**config.mk**
```make
export PLATFORM = ihp-sg13g2
export DESIGN_NAME = piso_serializer
export DESIGN_NICKNAME = d
export VERILOG_FILES = /design/src/rtl/ser_pkg.sv /design/src/rtl/piso_serializer.sv
export SDC_FILE = /design/constraint.sdc
export NUM_CORES = 1
export LEC_CHECK = 0
export BUFFER_PORTS_ARGS = -buffer_cell sg13g2_buf_2
export CORE_AREA = 18 18 81 84
export CTS_BUF_LIST = sg13g2_buf_4
export DETAILED_ROUTE_END_ITERATION = 6
export DIE_AREA = 0 0 99 102
export PLACE_DENSITY_LB_ADDON = 0.1
export SYNTH_ARGS = -nofsm -noshare
export SYNTH_HDL_FRONTEND = slang
export SYNTH_SLANG_ARGS = --single-unit
```
**constraint.sdc**
```tcl
create_clock -name clk -period 0.9 [get_ports clk]
set_clock_uncertainty 0.1 [all_clocks]
set_input_delay 0.18 -clock clk [delete_from_list [all_inputs] [get_ports clk]]
set_output_delay 0.18 -clock clk [all_outputs]
set_load 0.02 [all_outputs]
```
**src/rtl/ser_pkg.sv**
```systemverilog
// Shared types and helpers for the serial-stream blocks (serializer, 110 detectors).
package ser_pkg;

    typedef enum logic {
        IDLE  = 1'b0,
        SHIFT = 1'b1
    } ser_state_e;

    // Bit counter width able to hold 0..width (parity mode loads WIDTH).
    function automatic int ser_cnt_width(input int width);
        return $clog2(width + 1);
    endfunction

endpackage

```
**src/rtl/piso_serializer.sv**
```systemverilog
// Parallel-in serial-out stage feeding the 110 detectors; words stream back-to-back.
// Optional trailing even-parity bit per word when SER_PARITY_EN is defined.
module piso_serializer
    import ser_pkg::*;
#(
    parameter int WIDTH     = 8,
    parameter bit MSB_FIRST = 1'b1
) (
    input  logic             clk,
    input  logic             rst,
    input  logic [WIDTH-1:0] din,
    input  logic             din_valid,
    output logic             din_ready,
    output logic             x_out,
    output logic             x_valid,
    output logic             busy,
    output logic             done
);

    localparam int CW = ser_cnt_width(WIDTH);
`ifdef SER_PARITY_EN
    localparam logic [CW-1:0] CNT_LOAD = CW'(WIDTH);
`else
    localparam logic [CW-1:0] CNT_LOAD = CW'(WIDTH - 1);
`endif

    ser_state_e       state_q, state_d;
    logic [WIDTH-1:0] shreg_q, shreg_d;
    logic [CW-1:0]    cnt_q, cnt_d;
    logic             x_out_q, x_out_d;
    logic             x_valid_q, x_valid_d;
`ifdef SER_PARITY_EN
    logic             par_q, par_d;
`endif

    logic accept;
    logic next_bit;

    always_comb begin
        state_d   = state_q;
        shreg_d   = shreg_q;
        cnt_d     = cnt_q;
        x_out_d   = x_out_q;
        x_valid_d = x_valid_q;
`ifdef SER_PARITY_EN
        par_d     = par_q;
`endif

        busy      = (state_q == SHIFT);
        done      = busy && (cnt_q == '0);
        din_ready = !busy || done;
        accept    = din_valid && din_ready;
        next_bit  = MSB_FIRST ? shreg_q[WIDTH-1] : shreg_q[0];

        if (accept) begin
            // Also covers the last-bit cycle, giving zero-gap streaming.
            x_out_d   = MSB_FIRST ? din[WIDTH-1] : din[0];
            shreg_d   = MSB_FIRST ? (din << 1) : (din >> 1);
            cnt_d     = CNT_LOAD;
            x_valid_d = 1'b1;
            state_d   = SHIFT;
`ifdef SER_PARITY_EN
            par_d     = ^din;
`endif
        end else if (busy && !done) begin
`ifdef SER_PARITY_EN
            x_out_d   = (cnt_q == CW'(1)) ? par_q : next_bit;
`else
            x_out_d   = next_bit;
`endif
            shreg_d   = MSB_FIRST ? (shreg_q << 1) : (shreg_q >> 1);
            cnt_d     = cnt_q - CW'(1);
        end else if (done) begin
            state_d   = IDLE;
            x_valid_d = 1'b0;
            x_out_d   = 1'b0;
        end
    end

    always_ff @(posedge clk or negedge rst) begin
        if (!rst) begin
            state_q   <= IDLE;
            shreg_q   <= '0;
            cnt_q     <= '0;
            x_out_q   <= 1'b0;
            x_valid_q <= 1'b0;
`ifdef SER_PARITY_EN
            par_q     <= 1'b0;
`endif
        end else begin
            state_q   <= state_d;
            shreg_q   <= shreg_d;
            cnt_q     <= cnt_d;
            x_out_q   <= x_out_d;
            x_valid_q <= x_valid_d;
`ifdef SER_PARITY_EN
            par_q     <= par_d;
`endif
        end
    end

    assign x_out   = x_out_q;
    assign x_valid = x_valid_q;

endmodule

```
==> impl_metrics.xml, run 1 <==
<?xml version="1.0" encoding="UTF-8"?>
<metrics>
  <group name="run_status">
    <metric name="run_status" unit="">finished with violations</metric>
    <metric name="violations_in_the_final_reports" unit="">setup timing</metric>
  </group>
  <group name="layout">
    <metric name="final_net_count" unit="">101</metric>
    <metric name="ant_diodes" unit="">0</metric>
    <metric name="multiInputGateArea" unit="um^2">491.7</metric>
    <metric name="final_common_cell" unit="">sg13g2_buf_2</metric>
    <metric name="share_of_final_layout_standard_cells_stronger_than_drive_strength_1" unit="%">43.82</metric>
    <metric name="nFillCells" unit="">259</metric>
    <metric name="stdcell_count" unit="">89</metric>
    <metric name="area.growth.synth_to_final" unit="%">39.72</metric>
    <metric name="total_area_of_sequential_cells" unit="um^2">642.3</metric>
    <metric name="layout_common_cells" unit="">sg13g2_buf_2, sg13g2_mux2_1, sg13g2_dfrbpq_1</metric>
  </group>
  <group name="die">
    <metric name="floorplan.initialDensity" unit="%">29.50</metric>
    <metric name="fp.dieH" unit="um">102</metric>
    <metric name="floorplan.die_area" unit="um^2">10100</metric>
    <metric name="fp-row-count" unit="">17</metric>
    <metric name="dieWidth" unit="um">99</metric>
    <metric name="ports" unit="">16</metric>
    <metric name="core_area" unit="um^2">4010</metric>
    <metric name="nWellTaps" unit="">0</metric>
  </group>
  <group name="timing">
    <metric name="final_max_slew_viol_count" unit="">0</metric>
    <metric name="final.min_clock_period" unit="ns">1.080</metric>
    <metric name="max_slew_margin" unit="%">95.47</metric>
    <metric name="setup_viol" unit="">13</metric>
    <metric name="holdWs" unit="ns">0.1500</metric>
    <metric name="period_share" unit="%">120.0</metric>
    <metric name="rsz0062_at_grt" unit="">yes</metric>
    <metric name="number_of_max_fanout_violations_in_the_final_report" unit="">0</metric>
    <metric name="final.setup.worst_slack" unit="ns">-0.1799</metric>
    <metric name="max_freq" unit="GHz">0.9260</metric>
    <metric name="setup_total_negative_slack" unit="ns">-1.125</metric>
    <metric name="final_hold_viol_count" unit="">0</metric>
    <metric name="tightest_slew" unit="ns">0.1136</metric>
  </group>
  <group name="drt">
    <metric name="drt-pass1-iter-count" unit="">4</metric>
    <metric name="route.detailed.vias_per_inst" unit="">5.494</metric>
    <metric name="route.vias.total" unit="">489</metric>
    <metric name="postRouteWirelength" unit="um">2082</metric>
    <metric name="ant_nets" unit="">0</metric>
    <metric name="route.detailed.wl_per_inst" unit="um">23.39</metric>
    <metric name="iteration_0_drc_count_of_the_detailed_router" unit="">25</metric>
    <metric name="remaining_drc_errors" unit="">0</metric>
  </group>
  <group name="setup_path">
    <metric name="critPathMaxFanout" unit="">2</metric>
    <metric name="critical_path.cell_chain" unit="">nor4_2, nand2b_2, buf_8, buf_16</metric>
    <metric name="worstSetupPathType" unit="">flop to primary output</metric>
    <metric name="critPathCaptureType" unit="">primary output</metric>
    <metric name="max_stage_delay" unit="ns">0.19</metric>
    <metric name="worst-endpoint-arrival" unit="ns">0.80</metric>
    <metric name="worst_reg2reg_path_depth" unit="">5</metric>
    <metric name="timing.critical_path.from" unit="">cnt_q[0]</metric>
    <metric name="launch_instance_of_the_worst_register_to_register_path" unit="">cnt_q[0]</metric>
    <metric name="cp_num_buf_inv" unit="">2</metric>
    <metric name="crit_family" unit="">simple AND/OR/NAND/NOR gates</metric>
    <metric name="critPathRequiredTime" unit="ns">0.62</metric>
    <metric name="critical_path.slowest_cell" unit="">sg13g2_dfrbpq_2</metric>
    <metric name="cp.depth" unit="">4</metric>
    <metric name="critPathLaunchType" unit="">flop</metric>
  </group>
  <group name="yosys">
    <metric name="postSynthNetCount" unit="">67</metric>
    <metric name="synth.top_cells.by_area" unit="">sg13g2_dfrbpq_1, sg13g2_mux2_1, sg13g2_mux2_2, sg13g2_and2_1, sg13g2_nor2_1</metric>
    <metric name="synth_top_cell_area_share" unit="%">53.84</metric>
    <metric name="post_synthesis_instance_total" unit="">56</metric>
    <metric name="fraction_of_the_yosys_area_taken_by_sequential_cells" unit="%">53.84</metric>
    <metric name="avgSynthCellArea" unit="um^2">21.12</metric>
    <metric name="netlist.top_cell.by_area" unit="">sg13g2_dfrbpq_1</metric>
    <metric name="synth_cell_type_count" unit="">20</metric>
    <metric name="synthesis.area" unit="um^2">1183</metric>
    <metric name="yosysWarningCount" unit="">1</metric>
    <metric name="ff_latch_count_synth" unit="">13</metric>
  </group>
  <group name="grt">
    <metric name="antenna_found_initial" unit="">0</metric>
    <metric name="gr-max-usage-layer" unit="">Metal2</metric>
    <metric name="grt.metal4_usage" unit="%">0</metric>
    <metric name="globalRoute.totalOverflow" unit="">0</metric>
    <metric name="grt_start_max_net_pins" unit="">9</metric>
    <metric name="number_of_global_route_vias_before_repair" unit="">552</metric>
    <metric name="grt_use_metal3" unit="%">5.017</metric>
    <metric name="grt_pass1_wl" unit="um">3391</metric>
    <metric name="gr-usage-all-layers" unit="%">3.160</metric>
    <metric name="global_route.usage.metal2" unit="%">7.898</metric>
  </group>
  <group name="place">
    <metric name="place.detailed.hpwl" unit="um">1576</metric>
    <metric name="port_buffers" unit="">15</metric>
    <metric name="dp_worst_setup_slack" unit="ns">-0.05612</metric>
    <metric name="rd_place_congestion" unit="">0.4651</metric>
    <metric name="dp_cells" unit="">80</metric>
  </group>
  <group name="power_and_ir_drop">
    <metric name="peakVddDrop" unit="uV">8160</metric>
    <metric name="power_leakage" unit="uW">0.1583</metric>
    <metric name="power" unit="uW">2641</metric>
    <metric name="power_per_cell_area" unit="nW/um^2">1598</metric>
  </group>
  <group name="cts">
    <metric name="clk_latency" unit="ns">0.18</metric>
    <metric name="clk_path_buf_depth" unit="">2</metric>
    <metric name="clock_tree.root_cell" unit="">sg13g2_buf_4</metric>
    <metric name="cts-buffers-inserted" unit="">3</metric>
    <metric name="hold_buf_cts" unit="">0</metric>
    <metric name="path_clk_slew" unit="ns">0.05</metric>
    <metric name="cts_sinks" unit="">13</metric>
    <metric name="tritoncts" unit="">built</metric>
    <metric name="maximum_level_of_the_cts_h_tree" unit="">1</metric>
  </group>
  <group name="worst_hold_path">
    <metric name="min-delay-path-class" unit="">input pin to async pin</metric>
  </group>
  <group name="job">
    <metric name="drv_cap" unit="">0</metric>
  </group>
</metrics>
==> registers in the layout (all words and copies together), names as in the netlist <==
signal / cells
x_valid: 1
x_out: 1
shreg_q: 7
cnt_q: 4
==> stage by stage <==
| stage | utilization [%] | cell area [um^2] |
|---|---|---|
| 6_report | 41.22 | 1653 |
| 3_3_place_gp | 35.84 | 1437 |
| 4_1_cts | 39.77 | 1595 |
| 5_1_grt | 41.22 | 1653 |
| 2_1_floorplan | - | 1187 |
| 3_5_place_dp | 35.84 | 1437 |
==> final timing paths <==
check,endpoint,slack [ns]
hold / removal,shreg_q[5],0.15
max in group asynchronous,cnt_q[3],0.43
hold reg to reg,cnt_q[3],0.19
min in group clk,shreg_q[1],0.17
setup reg to reg,shreg_q[6],-0.11
setup / recovery,din_ready,-0.18
==> synthesized netlist by cell type <==
| master | count |
|---|---|
| sg13g2_nor2b_1 | 1 |
| sg13g2_buf_2 | 2 |
| sg13g2_a21oi_1 | 3 |
| sg13g2_nand2b_2 | 1 |
| sg13g2_buf_8 | 1 |
| sg13g2_nand2b_1 | 1 |
| sg13g2_mux2_2 | 3 |
| sg13g2_dfrbpq_1 | 13 |
| sg13g2_nor4_2 | 1 |
| sg13g2_nand2_1 | 1 |
| sg13g2_mux2_1 | 10 |
| sg13g2_xor2_1 | 1 |
| sg13g2_inv_1 | 2 |
| sg13g2_or3_2 | 1 |
| sg13g2_and3_1 | 1 |
| sg13g2_o21ai_1 | 3 |
| sg13g2_and2_1 | 4 |
| sg13g2_buf_1 | 1 |
| sg13g2_a22oi_1 | 2 |
| sg13g2_nor2_1 | 4 |
==> worst reg2reg max path: stages, from the launching register on <==
cell             delay (ns)
sg13g2_dfrbpq_2        0.19
sg13g2_nor4_2          0.15
sg13g2_nand2b_2        0.13
sg13g2_buf_2           0.09
sg13g2_buf_8           0.07
sg13g2_mux2_2          0.17
==> cells by family (layout without fill, tap and decap cells) <==
group                     count (synthesis)  in the layout  synth area share (%)
xor gates and xnor gates                  1              1                 1.227
and+or+nand+nor                          15             15                 13.04
muxes                                    13             13                 20.40
AOI/OAI and AO/OA                         8              8                 6.436
buffers and inverters                     6             39                 5.062
DFF                                      13             13                 53.84
==> power by group <==
part	switching, uW	internal [uW]	total [uW]
registers	69.1	1090	1160
logic	411	814	1230
clock network	128	126	255
==> cell type report <==
| type | count | area share (%) |
|---|---|---|
| Inverter | 2 | 0.6586 |
| Clock buffer | 3 | 2.634 |
| Sequential cell | 13 | 38.86 |
| Multi-Input combinational cell | 37 | 29.75 |
| Clock inverter | 1 | 0.3293 |
| Timing Repair Buffer | 33 | 27.77 |
==> repair_timing <==
| action | 4_1_cts | 5_1_grt |
|---|---|---|
| endpoints found under the setup margin | 11 | 15 |
| gates resized for setup | 9 | 6 |
| setup buffers | 4 | 3 |
| pin swaps | 1 | 0 |
==> metal layers <==
layer / vias to the layer above / wire, um
Metal2: 219 / 1205
Metal1: 268 / -
Metal4: 0 / 3
Metal3: 2 / 873
Metal5: - / 0
Note: power is estimated with default switching activity, not from simulation.
==> run 2, diff against run 1 <==
--- a/config.mk
+++ b/config.mk
@@ -5,6 +5,7 @@
 export SDC_FILE = /design/constraint.sdc
 export NUM_CORES = 1
 export LEC_CHECK = 0
+export ABC_AREA = 1
 export BUFFER_PORTS_ARGS = -buffer_cell sg13g2_buf_2
 export CORE_AREA = 18 18 81 84
 export CTS_BUF_LIST = sg13g2_buf_4
==> impl_metrics.xml, run 2 <==
<?xml version="1.0" encoding="UTF-8"?>
<metrics>
  <group name="worst_hold_path">
    <metric name="min-delay-path-class" unit="">input pin to flop</metric>
    <metric name="min-delay-start" unit="">din[0]</metric>
  </group>
  <group name="die">
    <metric name="floorplan.die_area" unit="um^2">10100</metric>
    <metric name="fp-row-count" unit="">17</metric>
    <metric name="floorplan.initialDensity" unit="%">28.87</metric>
    <metric name="fp.dieH" unit="um">102</metric>
    <metric name="dieWidth" unit="um">99</metric>
    <metric name="ports" unit="">16</metric>
    <metric name="nWellTaps" unit="">0</metric>
    <metric name="core_area" unit="um^2">4010</metric>
  </group>
  <group name="place">
    <metric name="port_buffers" unit="">15</metric>
    <metric name="place.detailed.hpwl" unit="um">1745</metric>
    <metric name="dp_worst_setup_slack" unit="ns">-0.07756</metric>
    <metric name="rd_place_congestion" unit="">0.4550</metric>
  </group>
  <group name="yosys">
    <metric name="synth_cell_type_count" unit="">15</metric>
    <metric name="avgSynthCellArea" unit="um^2">16.08</metric>
    <metric name="ff_latch_count_synth" unit="">13</metric>
    <metric name="fraction_of_the_yosys_area_taken_by_sequential_cells" unit="%">55.02</metric>
    <metric name="postSynthNetCount" unit="">83</metric>
    <metric name="synthFlopType" unit="">sg13g2_dfrbpq_1</metric>
    <metric name="post_synthesis_instance_total" unit="">72</metric>
    <metric name="synth_top_cell_area_share" unit="%">55.02</metric>
    <metric name="synth_top_cells_by_count" unit="">sg13g2_nand3_1, sg13g2_dfrbpq_1, sg13g2_nand2_1, sg13g2_inv_1, sg13g2_a21oi_1</metric>
    <metric name="netlist.top_cell.by_area" unit="">sg13g2_dfrbpq_1</metric>
    <metric name="synth_most_common_cell" unit="">sg13g2_nand3_1</metric>
    <metric name="yosysWarningCount" unit="">1</metric>
    <metric name="synthesis.area" unit="um^2">1158</metric>
    <metric name="synth.top_cells.by_area" unit="">sg13g2_dfrbpq_1, sg13g2_nand3_1, sg13g2_nand2_1, sg13g2_a21oi_1, sg13g2_inv_1</metric>
  </group>
  <group name="cts">
    <metric name="clk_path_buf_depth" unit="">2</metric>
    <metric name="clk_latency" unit="ns">0.17</metric>
    <metric name="tritoncts" unit="">built</metric>
    <metric name="maximum_level_of_the_cts_h_tree" unit="">1</metric>
    <metric name="cts-buffers-inserted" unit="">3</metric>
    <metric name="path_clk_slew" unit="ns">0.05</metric>
    <metric name="cts_sinks" unit="">13</metric>
    <metric name="hold_buf_cts" unit="">0</metric>
    <metric name="clock_tree.root_cell" unit="">sg13g2_buf_4</metric>
  </group>
  <group name="timing">
    <metric name="period_share" unit="%">119.3</metric>
    <metric name="setup_viol" unit="">13</metric>
    <metric name="rsz0062_at_grt" unit="">yes</metric>
    <metric name="final.min_clock_period" unit="ns">1.073</metric>
    <metric name="final.setup.worst_slack" unit="ns">-0.1733</metric>
    <metric name="number_of_max_fanout_violations_in_the_final_report" unit="">0</metric>
    <metric name="max_freq" unit="GHz">0.9317</metric>
    <metric name="setup_total_negative_slack" unit="ns">-1.611</metric>
    <metric name="final_hold_viol_count" unit="">0</metric>
    <metric name="holdWs" unit="ns">0.07182</metric>
    <metric name="tightest_slew" unit="ns">0.1846</metric>
    <metric name="final_max_slew_viol_count" unit="">0</metric>
    <metric name="max_slew_margin" unit="%">92.64</metric>
  </group>
  <group name="layout">
    <metric name="area.growth.synth_to_final" unit="%">46.71</metric>
    <metric name="largest_register_ffs" unit="">7</metric>
    <metric name="registers.top_by_ff_count" unit="">shreg_q</metric>
    <metric name="finalCoreUtilization" unit="%">42.35</metric>
    <metric name="nFillCells" unit="">257</metric>
    <metric name="layout_common_cells" unit="">sg13g2_nand3_1, sg13g2_buf_2, sg13g2_buf_1</metric>
    <metric name="final_net_count" unit="">126</metric>
    <metric name="share_of_final_layout_standard_cells_stronger_than_drive_strength_1" unit="%">38.60</metric>
    <metric name="final_common_cell" unit="">sg13g2_nand3_1</metric>
    <metric name="ant_diodes" unit="">0</metric>
    <metric name="biggestRegsByFlops" unit="">shreg_q: 7 flops, cnt_q: 4 flops</metric>
  </group>
  <group name="setup_path">
    <metric name="critPathCaptureType" unit="">primary output</metric>
    <metric name="critPathMaxFanout" unit="">2</metric>
    <metric name="critPathLaunchType" unit="">flop</metric>
    <metric name="critPathRequiredTime" unit="ns">0.62</metric>
    <metric name="worstSetupPathType" unit="">flop to primary output</metric>
    <metric name="launch_instance_of_the_worst_register_to_register_path" unit="">cnt_q[1]</metric>
    <metric name="timing.critical_path.from" unit="">cnt_q[1]</metric>
    <metric name="worst-endpoint-arrival" unit="ns">0.79</metric>
  </group>
  <group name="grt">
    <metric name="number_of_global_route_vias_before_repair" unit="">671</metric>
    <metric name="globalRoute.totalOverflow" unit="">0</metric>
    <metric name="grt_pass1_wl" unit="um">4010</metric>
    <metric name="antenna_found_initial" unit="">0</metric>
    <metric name="gr-usage-all-layers" unit="%">3.661</metric>
    <metric name="grt_start_max_net_pins" unit="">9</metric>
  </group>
  <group name="drt">
    <metric name="route.detailed.vias_per_inst" unit="">5.316</metric>
    <metric name="routed_metal4_length" unit="um">35</metric>
    <metric name="postRouteWirelength" unit="um">2431</metric>
    <metric name="remaining_drc_errors" unit="">0</metric>
    <metric name="iteration_0_drc_count_of_the_detailed_router" unit="">32</metric>
    <metric name="route.vias.total" unit="">606</metric>
    <metric name="metal3WireLength" unit="um">1120</metric>
    <metric name="route.detailed.wl_per_inst" unit="um">21.32</metric>
    <metric name="ant_nets" unit="">0</metric>
    <metric name="detail_route.wirelength.metal2" unit="um">1275</metric>
    <metric name="drt-pass1-iter-count" unit="">4</metric>
  </group>
  <group name="job">
    <metric name="drv_cap" unit="">0</metric>
  </group>
  <group name="power_and_ir_drop">
    <metric name="peakVddDrop" unit="uV">16770</metric>
    <metric name="power_per_cell_area" unit="nW/um^2">1631</metric>
    <metric name="power_leakage" unit="uW">0.1556</metric>
  </group>
  <group name="run_status">
    <metric name="run_status" unit="">finished with violations</metric>
    <metric name="violations_in_the_final_reports" unit="">setup timing</metric>
  </group>
</metrics>
[run 2: cell count changes after synthesis, moves of 2 or more]
cell | previous run | this run
sg13g2_nand3_1 | 0 | 22
sg13g2_nand2_1 | 1 | 13
sg13g2_mux2_1 | 10 | 0
sg13g2_and2_1 | 4 | 0
sg13g2_inv_1 | 2 | 6
sg13g2_mux2_2 | 3 | 0
sg13g2_a21oi_1 | 3 | 5
sg13g2_a22oi_1 | 2 | 0
sg13g2_buf_2 | 2 | 0
sg13g2_nand2_2 | 0 | 2
sg13g2_nor2_1 | 4 | 2
sg13g2_o21ai_1 | 3 | 1
sg13g2_xnor2_1 | 0 | 2
[run 2: path summary, 6_finish.rpt]
check / slack, ns / cells after the start / end
hold reg to reg: 0.20 / 2 / shreg_q[1]
hold / removal: 0.07 / 3 / shreg_q[1]
max in group asynchronous: 0.43 / 2 / shreg_q[1]
min in group asynchronous: 0.15 / 1 / shreg_q[2]
setup reg to reg: -0.15 / 7 / shreg_q[1]
setup / recovery: -0.17 / 5 / done
[run 2: area by class of cell]
cell class	instances	area, um^2	area share (%)
sequential	13	642.3	37.82
timing repair buffer	40	482.6	28.42
multi-input combinational	50	471.7	27.78
inverter	7	52.62	3.098
clock buffer	3	43.55	2.564
clock inverter	1	5.443	0.3205
[run 2: what timing repair did]
| action | CTS | global route |
|---|---|---|
| setup buffers | 3 | 4 |
| pin swaps | 7 | 2 |
| endpoints found under the setup margin | 13 | 16 |
| resized for setup | 16 | 5 |
[run 2: per-layer routing]
metal / track usage [%] / share of wire [%]
Metal5: 0 / 0
Metal4: 0 / 1.4
Metal3: 6.094 / 46
Metal2: 8.792 / 52
[run 2: logic make-up (layout without fill, tap and decap cells)]
| group | after synthesis | in the layout | synth area share (%) |
|---|---|---|---|
| DFF | 13 | 13 | 55.02 |
| xor gates and xnor gates | 2 | 2 | 2.508 |
| AOI/OAI and AO/OA | 6 | 6 | 4.702 |
| buffers and inverters | 9 | 51 | 6.426 |
| and+or+nand+nor | 42 | 42 | 31.35 |
[run 2: power by group]
| group | internal (uW) | switching, uW | total [uW] |
|---|---|---|---|
| logic | 760 | 575 | 1340 |
| clock network | 126 | 126 | 253 |
| registers | 1100 | 78.5 | 1180 |
[run 2: through the flow]
step                cells  cell area (um^2)  power (uW)
floorplan              72              1167        1704
global placement      103              1453        2062
detailed placement    103              1453        2066
CTS                   110              1635        2653
global route          114              1698        2941
finish                114              1698        2770
[run 2: worst max-delay path, stage by stage (launching register included)]
cell and delay, ns:
sg13g2_dfrbpq_2 0.19, sg13g2_nor2_2 0.06, sg13g2_nand3_1 0.11, sg13g2_buf_2 0.11, sg13g2_nor2_2 0.04, sg13g2_buf_2 0.10
==> run 3, diff against run 2 <==
--- a/config.mk
+++ b/config.mk
@@ -11,6 +11,7 @@
 export CTS_BUF_LIST = sg13g2_buf_4
 export DETAILED_ROUTE_END_ITERATION = 6
 export DIE_AREA = 0 0 99 102
+export MAX_ROUTING_LAYER = Metal4
 export PLACE_DENSITY_LB_ADDON = 0.1
 export SYNTH_ARGS = -nofsm -noshare
 export SYNTH_HDL_FRONTEND = slang
==> impl_metrics.xml, run 3 (same netlist as run 2, synthesis figures left out) <==
<?xml version="1.0" encoding="UTF-8"?>
<metrics>
  <group name="drt">
    <metric name="remaining_drc_errors" unit="">0</metric>
    <metric name="ant_nets" unit="">0</metric>
    <metric name="top_layer" unit="">Metal4</metric>
    <metric name="route.detailed.wl_per_inst" unit="um">21.22</metric>
    <metric name="postRouteWirelength" unit="um">2398</metric>
    <metric name="iteration_0_drc_count_of_the_detailed_router" unit="">38</metric>
    <metric name="routed_metal4_length" unit="um">17</metric>
    <metric name="drt-pass1-iter-count" unit="">4</metric>
    <metric name="metal3WireLength" unit="um">1113</metric>
    <metric name="route.vias.total" unit="">602</metric>
    <metric name="detail_route.wirelength.metal2" unit="um">1267</metric>
    <metric name="route.detailed.vias_per_inst" unit="">5.327</metric>
  </group>
  <group name="cts">
    <metric name="clock_tree.root_cell" unit="">sg13g2_buf_4</metric>
    <metric name="tritoncts" unit="">built</metric>
    <metric name="maximum_level_of_the_cts_h_tree" unit="">1</metric>
    <metric name="clk_latency" unit="ns">0.17</metric>
    <metric name="path_clk_slew" unit="ns">0.05</metric>
    <metric name="cts_sinks" unit="">13</metric>
    <metric name="cts-buffers-inserted" unit="">3</metric>
    <metric name="clk_path_buf_depth" unit="">2</metric>
  </group>
  <group name="layout">
    <metric name="largest_register_ffs" unit="">7</metric>
    <metric name="final_common_cell" unit="">sg13g2_nand3_1</metric>
    <metric name="stdcell_count" unit="">113</metric>
    <metric name="layout_common_cells" unit="">sg13g2_nand3_1, sg13g2_buf_2, sg13g2_buf_1</metric>
    <metric name="finalCoreUtilization" unit="%">41.76</metric>
    <metric name="final_net_count" unit="">125</metric>
    <metric name="registers.top_by_ff_count" unit="">shreg_q</metric>
    <metric name="ant_diodes" unit="">0</metric>
    <metric name="area.growth.synth_to_final" unit="%">44.67</metric>
    <metric name="biggestRegsByFlops" unit="">shreg_q: 7 flops, cnt_q: 4 flops</metric>
    <metric name="stdcell_area" unit="um^2">1675</metric>
    <metric name="share_of_final_layout_standard_cells_stronger_than_drive_strength_1" unit="%">38.05</metric>
  </group>
  <group name="setup_path">
    <metric name="critPathCaptureType" unit="">primary output</metric>
    <metric name="critPathLaunchType" unit="">flop</metric>
    <metric name="critPathRequiredTime" unit="ns">0.62</metric>
    <metric name="critical_path.cell_chain" unit="">nor2_2, nand3_1, buf_2, nor2_2, buf_2</metric>
    <metric name="crit_family" unit="">buffers and inverters</metric>
    <metric name="critical_path.slowest_cell" unit="">sg13g2_dfrbpq_2</metric>
    <metric name="worst-endpoint-arrival" unit="ns">0.79</metric>
    <metric name="worstSetupPathType" unit="">flop to primary output</metric>
    <metric name="critPathMaxFanout" unit="">2</metric>
    <metric name="max_stage_delay" unit="ns">0.19</metric>
    <metric name="cp_num_buf_inv" unit="">2</metric>
  </group>
  <group name="die">
    <metric name="ports" unit="">16</metric>
    <metric name="core_area" unit="um^2">4010</metric>
    <metric name="fp.dieH" unit="um">102</metric>
    <metric name="floorplan.die_area" unit="um^2">10100</metric>
    <metric name="fp-row-count" unit="">17</metric>
    <metric name="nWellTaps" unit="">0</metric>
    <metric name="floorplan.initialDensity" unit="%">28.87</metric>
    <metric name="dieWidth" unit="um">99</metric>
  </group>
  <group name="timing">
    <metric name="number_of_max_fanout_violations_in_the_final_report" unit="">0</metric>
    <metric name="final.min_clock_period" unit="ns">1.073</metric>
    <metric name="setup_viol" unit="">13</metric>
    <metric name="final_max_slew_viol_count" unit="">0</metric>
    <metric name="final.setup.worst_slack" unit="ns">-0.1733</metric>
    <metric name="holdWs" unit="ns">0.07177</metric>
    <metric name="max_slew_margin" unit="%">92.30</metric>
    <metric name="rsz0062_at_grt" unit="">yes</metric>
    <metric name="tightest_slew" unit="ns">0.1932</metric>
    <metric name="final_hold_viol_count" unit="">0</metric>
    <metric name="period_share" unit="%">119.3</metric>
    <metric name="max_freq" unit="GHz">0.9317</metric>
  </group>
  <group name="power_and_ir_drop">
    <metric name="pwr-share-clk" unit="%">9.3</metric>
    <metric name="power_share_of_the_combinational_group" unit="%">47.0</metric>
    <metric name="share_seq_of_total_power" unit="%">43.7</metric>
    <metric name="power.switching_fraction" unit="%">28.28</metric>
    <metric name="power_leakage" unit="uW">0.1564</metric>
    <metric name="peakVddDrop" unit="uV">16670</metric>
    <metric name="power_per_cell_area" unit="nW/um^2">1615</metric>
    <metric name="internal_power" unit="uW">1940</metric>
    <metric name="total_switching_power" unit="uW">765.1</metric>
  </group>
  <group name="run_status">
    <metric name="violations_in_the_final_reports" unit="">setup timing</metric>
    <metric name="run_status" unit="">finished with violations</metric>
  </group>
  <group name="grt">
    <metric name="gr-usage-all-layers" unit="%">5.054</metric>
    <metric name="grt_start_max_net_pins" unit="">9</metric>
    <metric name="antenna_found_initial" unit="">0</metric>
    <metric name="globalRoute.totalOverflow" unit="">0</metric>
    <metric name="grt_pass1_wl" unit="um">4017</metric>
    <metric name="number_of_global_route_vias_before_repair" unit="">673</metric>
  </group>
  <group name="job">
    <metric name="drv_cap" unit="">0</metric>
  </group>
  <group name="worst_hold_path">
    <metric name="min-delay-path-class" unit="">input pin to flop</metric>
  </group>
  <group name="place">
    <metric name="dp_cells" unit="">103</metric>
    <metric name="port_buffers" unit="">15</metric>
    <metric name="place.detailed.hpwl" unit="um">1745</metric>
    <metric name="dp_worst_setup_slack" unit="ns">-0.07756</metric>
    <metric name="detailed_place.area" unit="um^2">1453</metric>
    <metric name="rd_place_congestion" unit="">0.5598</metric>
  </group>
</metrics>
run 3: cell types whose count changed in the layout (fill, tap and decap cells not counted):
cell,previous run,this run
sg13g2_buf_8,10,9
run 3: path summary, 6_finish.rpt:
check	startpoint	endpoint	slack, ns	cells past startpoint
max	cnt_q[1]	done	-0.17	5
min	din[0]	shreg_q[1]	0.07	3
max reg2reg	cnt_q[1]	shreg_q[1]	-0.16	7
min reg2reg	shreg_q[1]	shreg_q[1]	0.20	2
max in group asynchronous	rst	shreg_q[1]	0.43	2
min in group asynchronous	rst	shreg_q[2]	0.15	1
run 3: timing repair:
action                                  4_1_cts  5_1_grt
gates resized for setup                      16        3
pin swaps                                     7        1
setup buffers                                 3        3
endpoints found under the setup margin       13       16
hold buffers                                  0        0
run 3: tightest hold or removal path: cells and delay by family:
family,cells,cell delay (ns)
buf+inv,1,0.06
simple gates,1,0.04
compound gates,1,0.04
run 3: final cells by class:
class	instances	area (um^2)
fillers	258	2335
flip-flops and latches	13	642.3
multi-input cells	50	471.7
repair buffers	39	459.0
inverters	7	52.62
clock buffers	3	43.55
clock inverters	1	5.443
run 3: metal layers:
metal,vias up,global-route usage [%]
Metal1,333,-
Metal2,267,8.792
Metal3,2,6.094
Metal4,0,0
Metal5,-,-
run 3: power groups by stage:
stage	registers [uW]	clock network [uW]	logic (uW)
2_1_floorplan	1200	0	504
3_3_place_gp	1180	0	882
3_5_place_dp	1180	0	884
4_1_cts	1180	264	1210
5_1_grt	1190	291	1390
6_report	1180	252	1270
run 3: per-stage QoR:
stage / TNS [ns] / power (uW)
after global placement: -0.4720 / 2062
final: -1.634 / 2705
after CTS: -1.523 / 2653
after detailed placement: -0.5377 / 2066
after floorplan: -0.3925 / 1704
after global routing: -2.464 / 2878
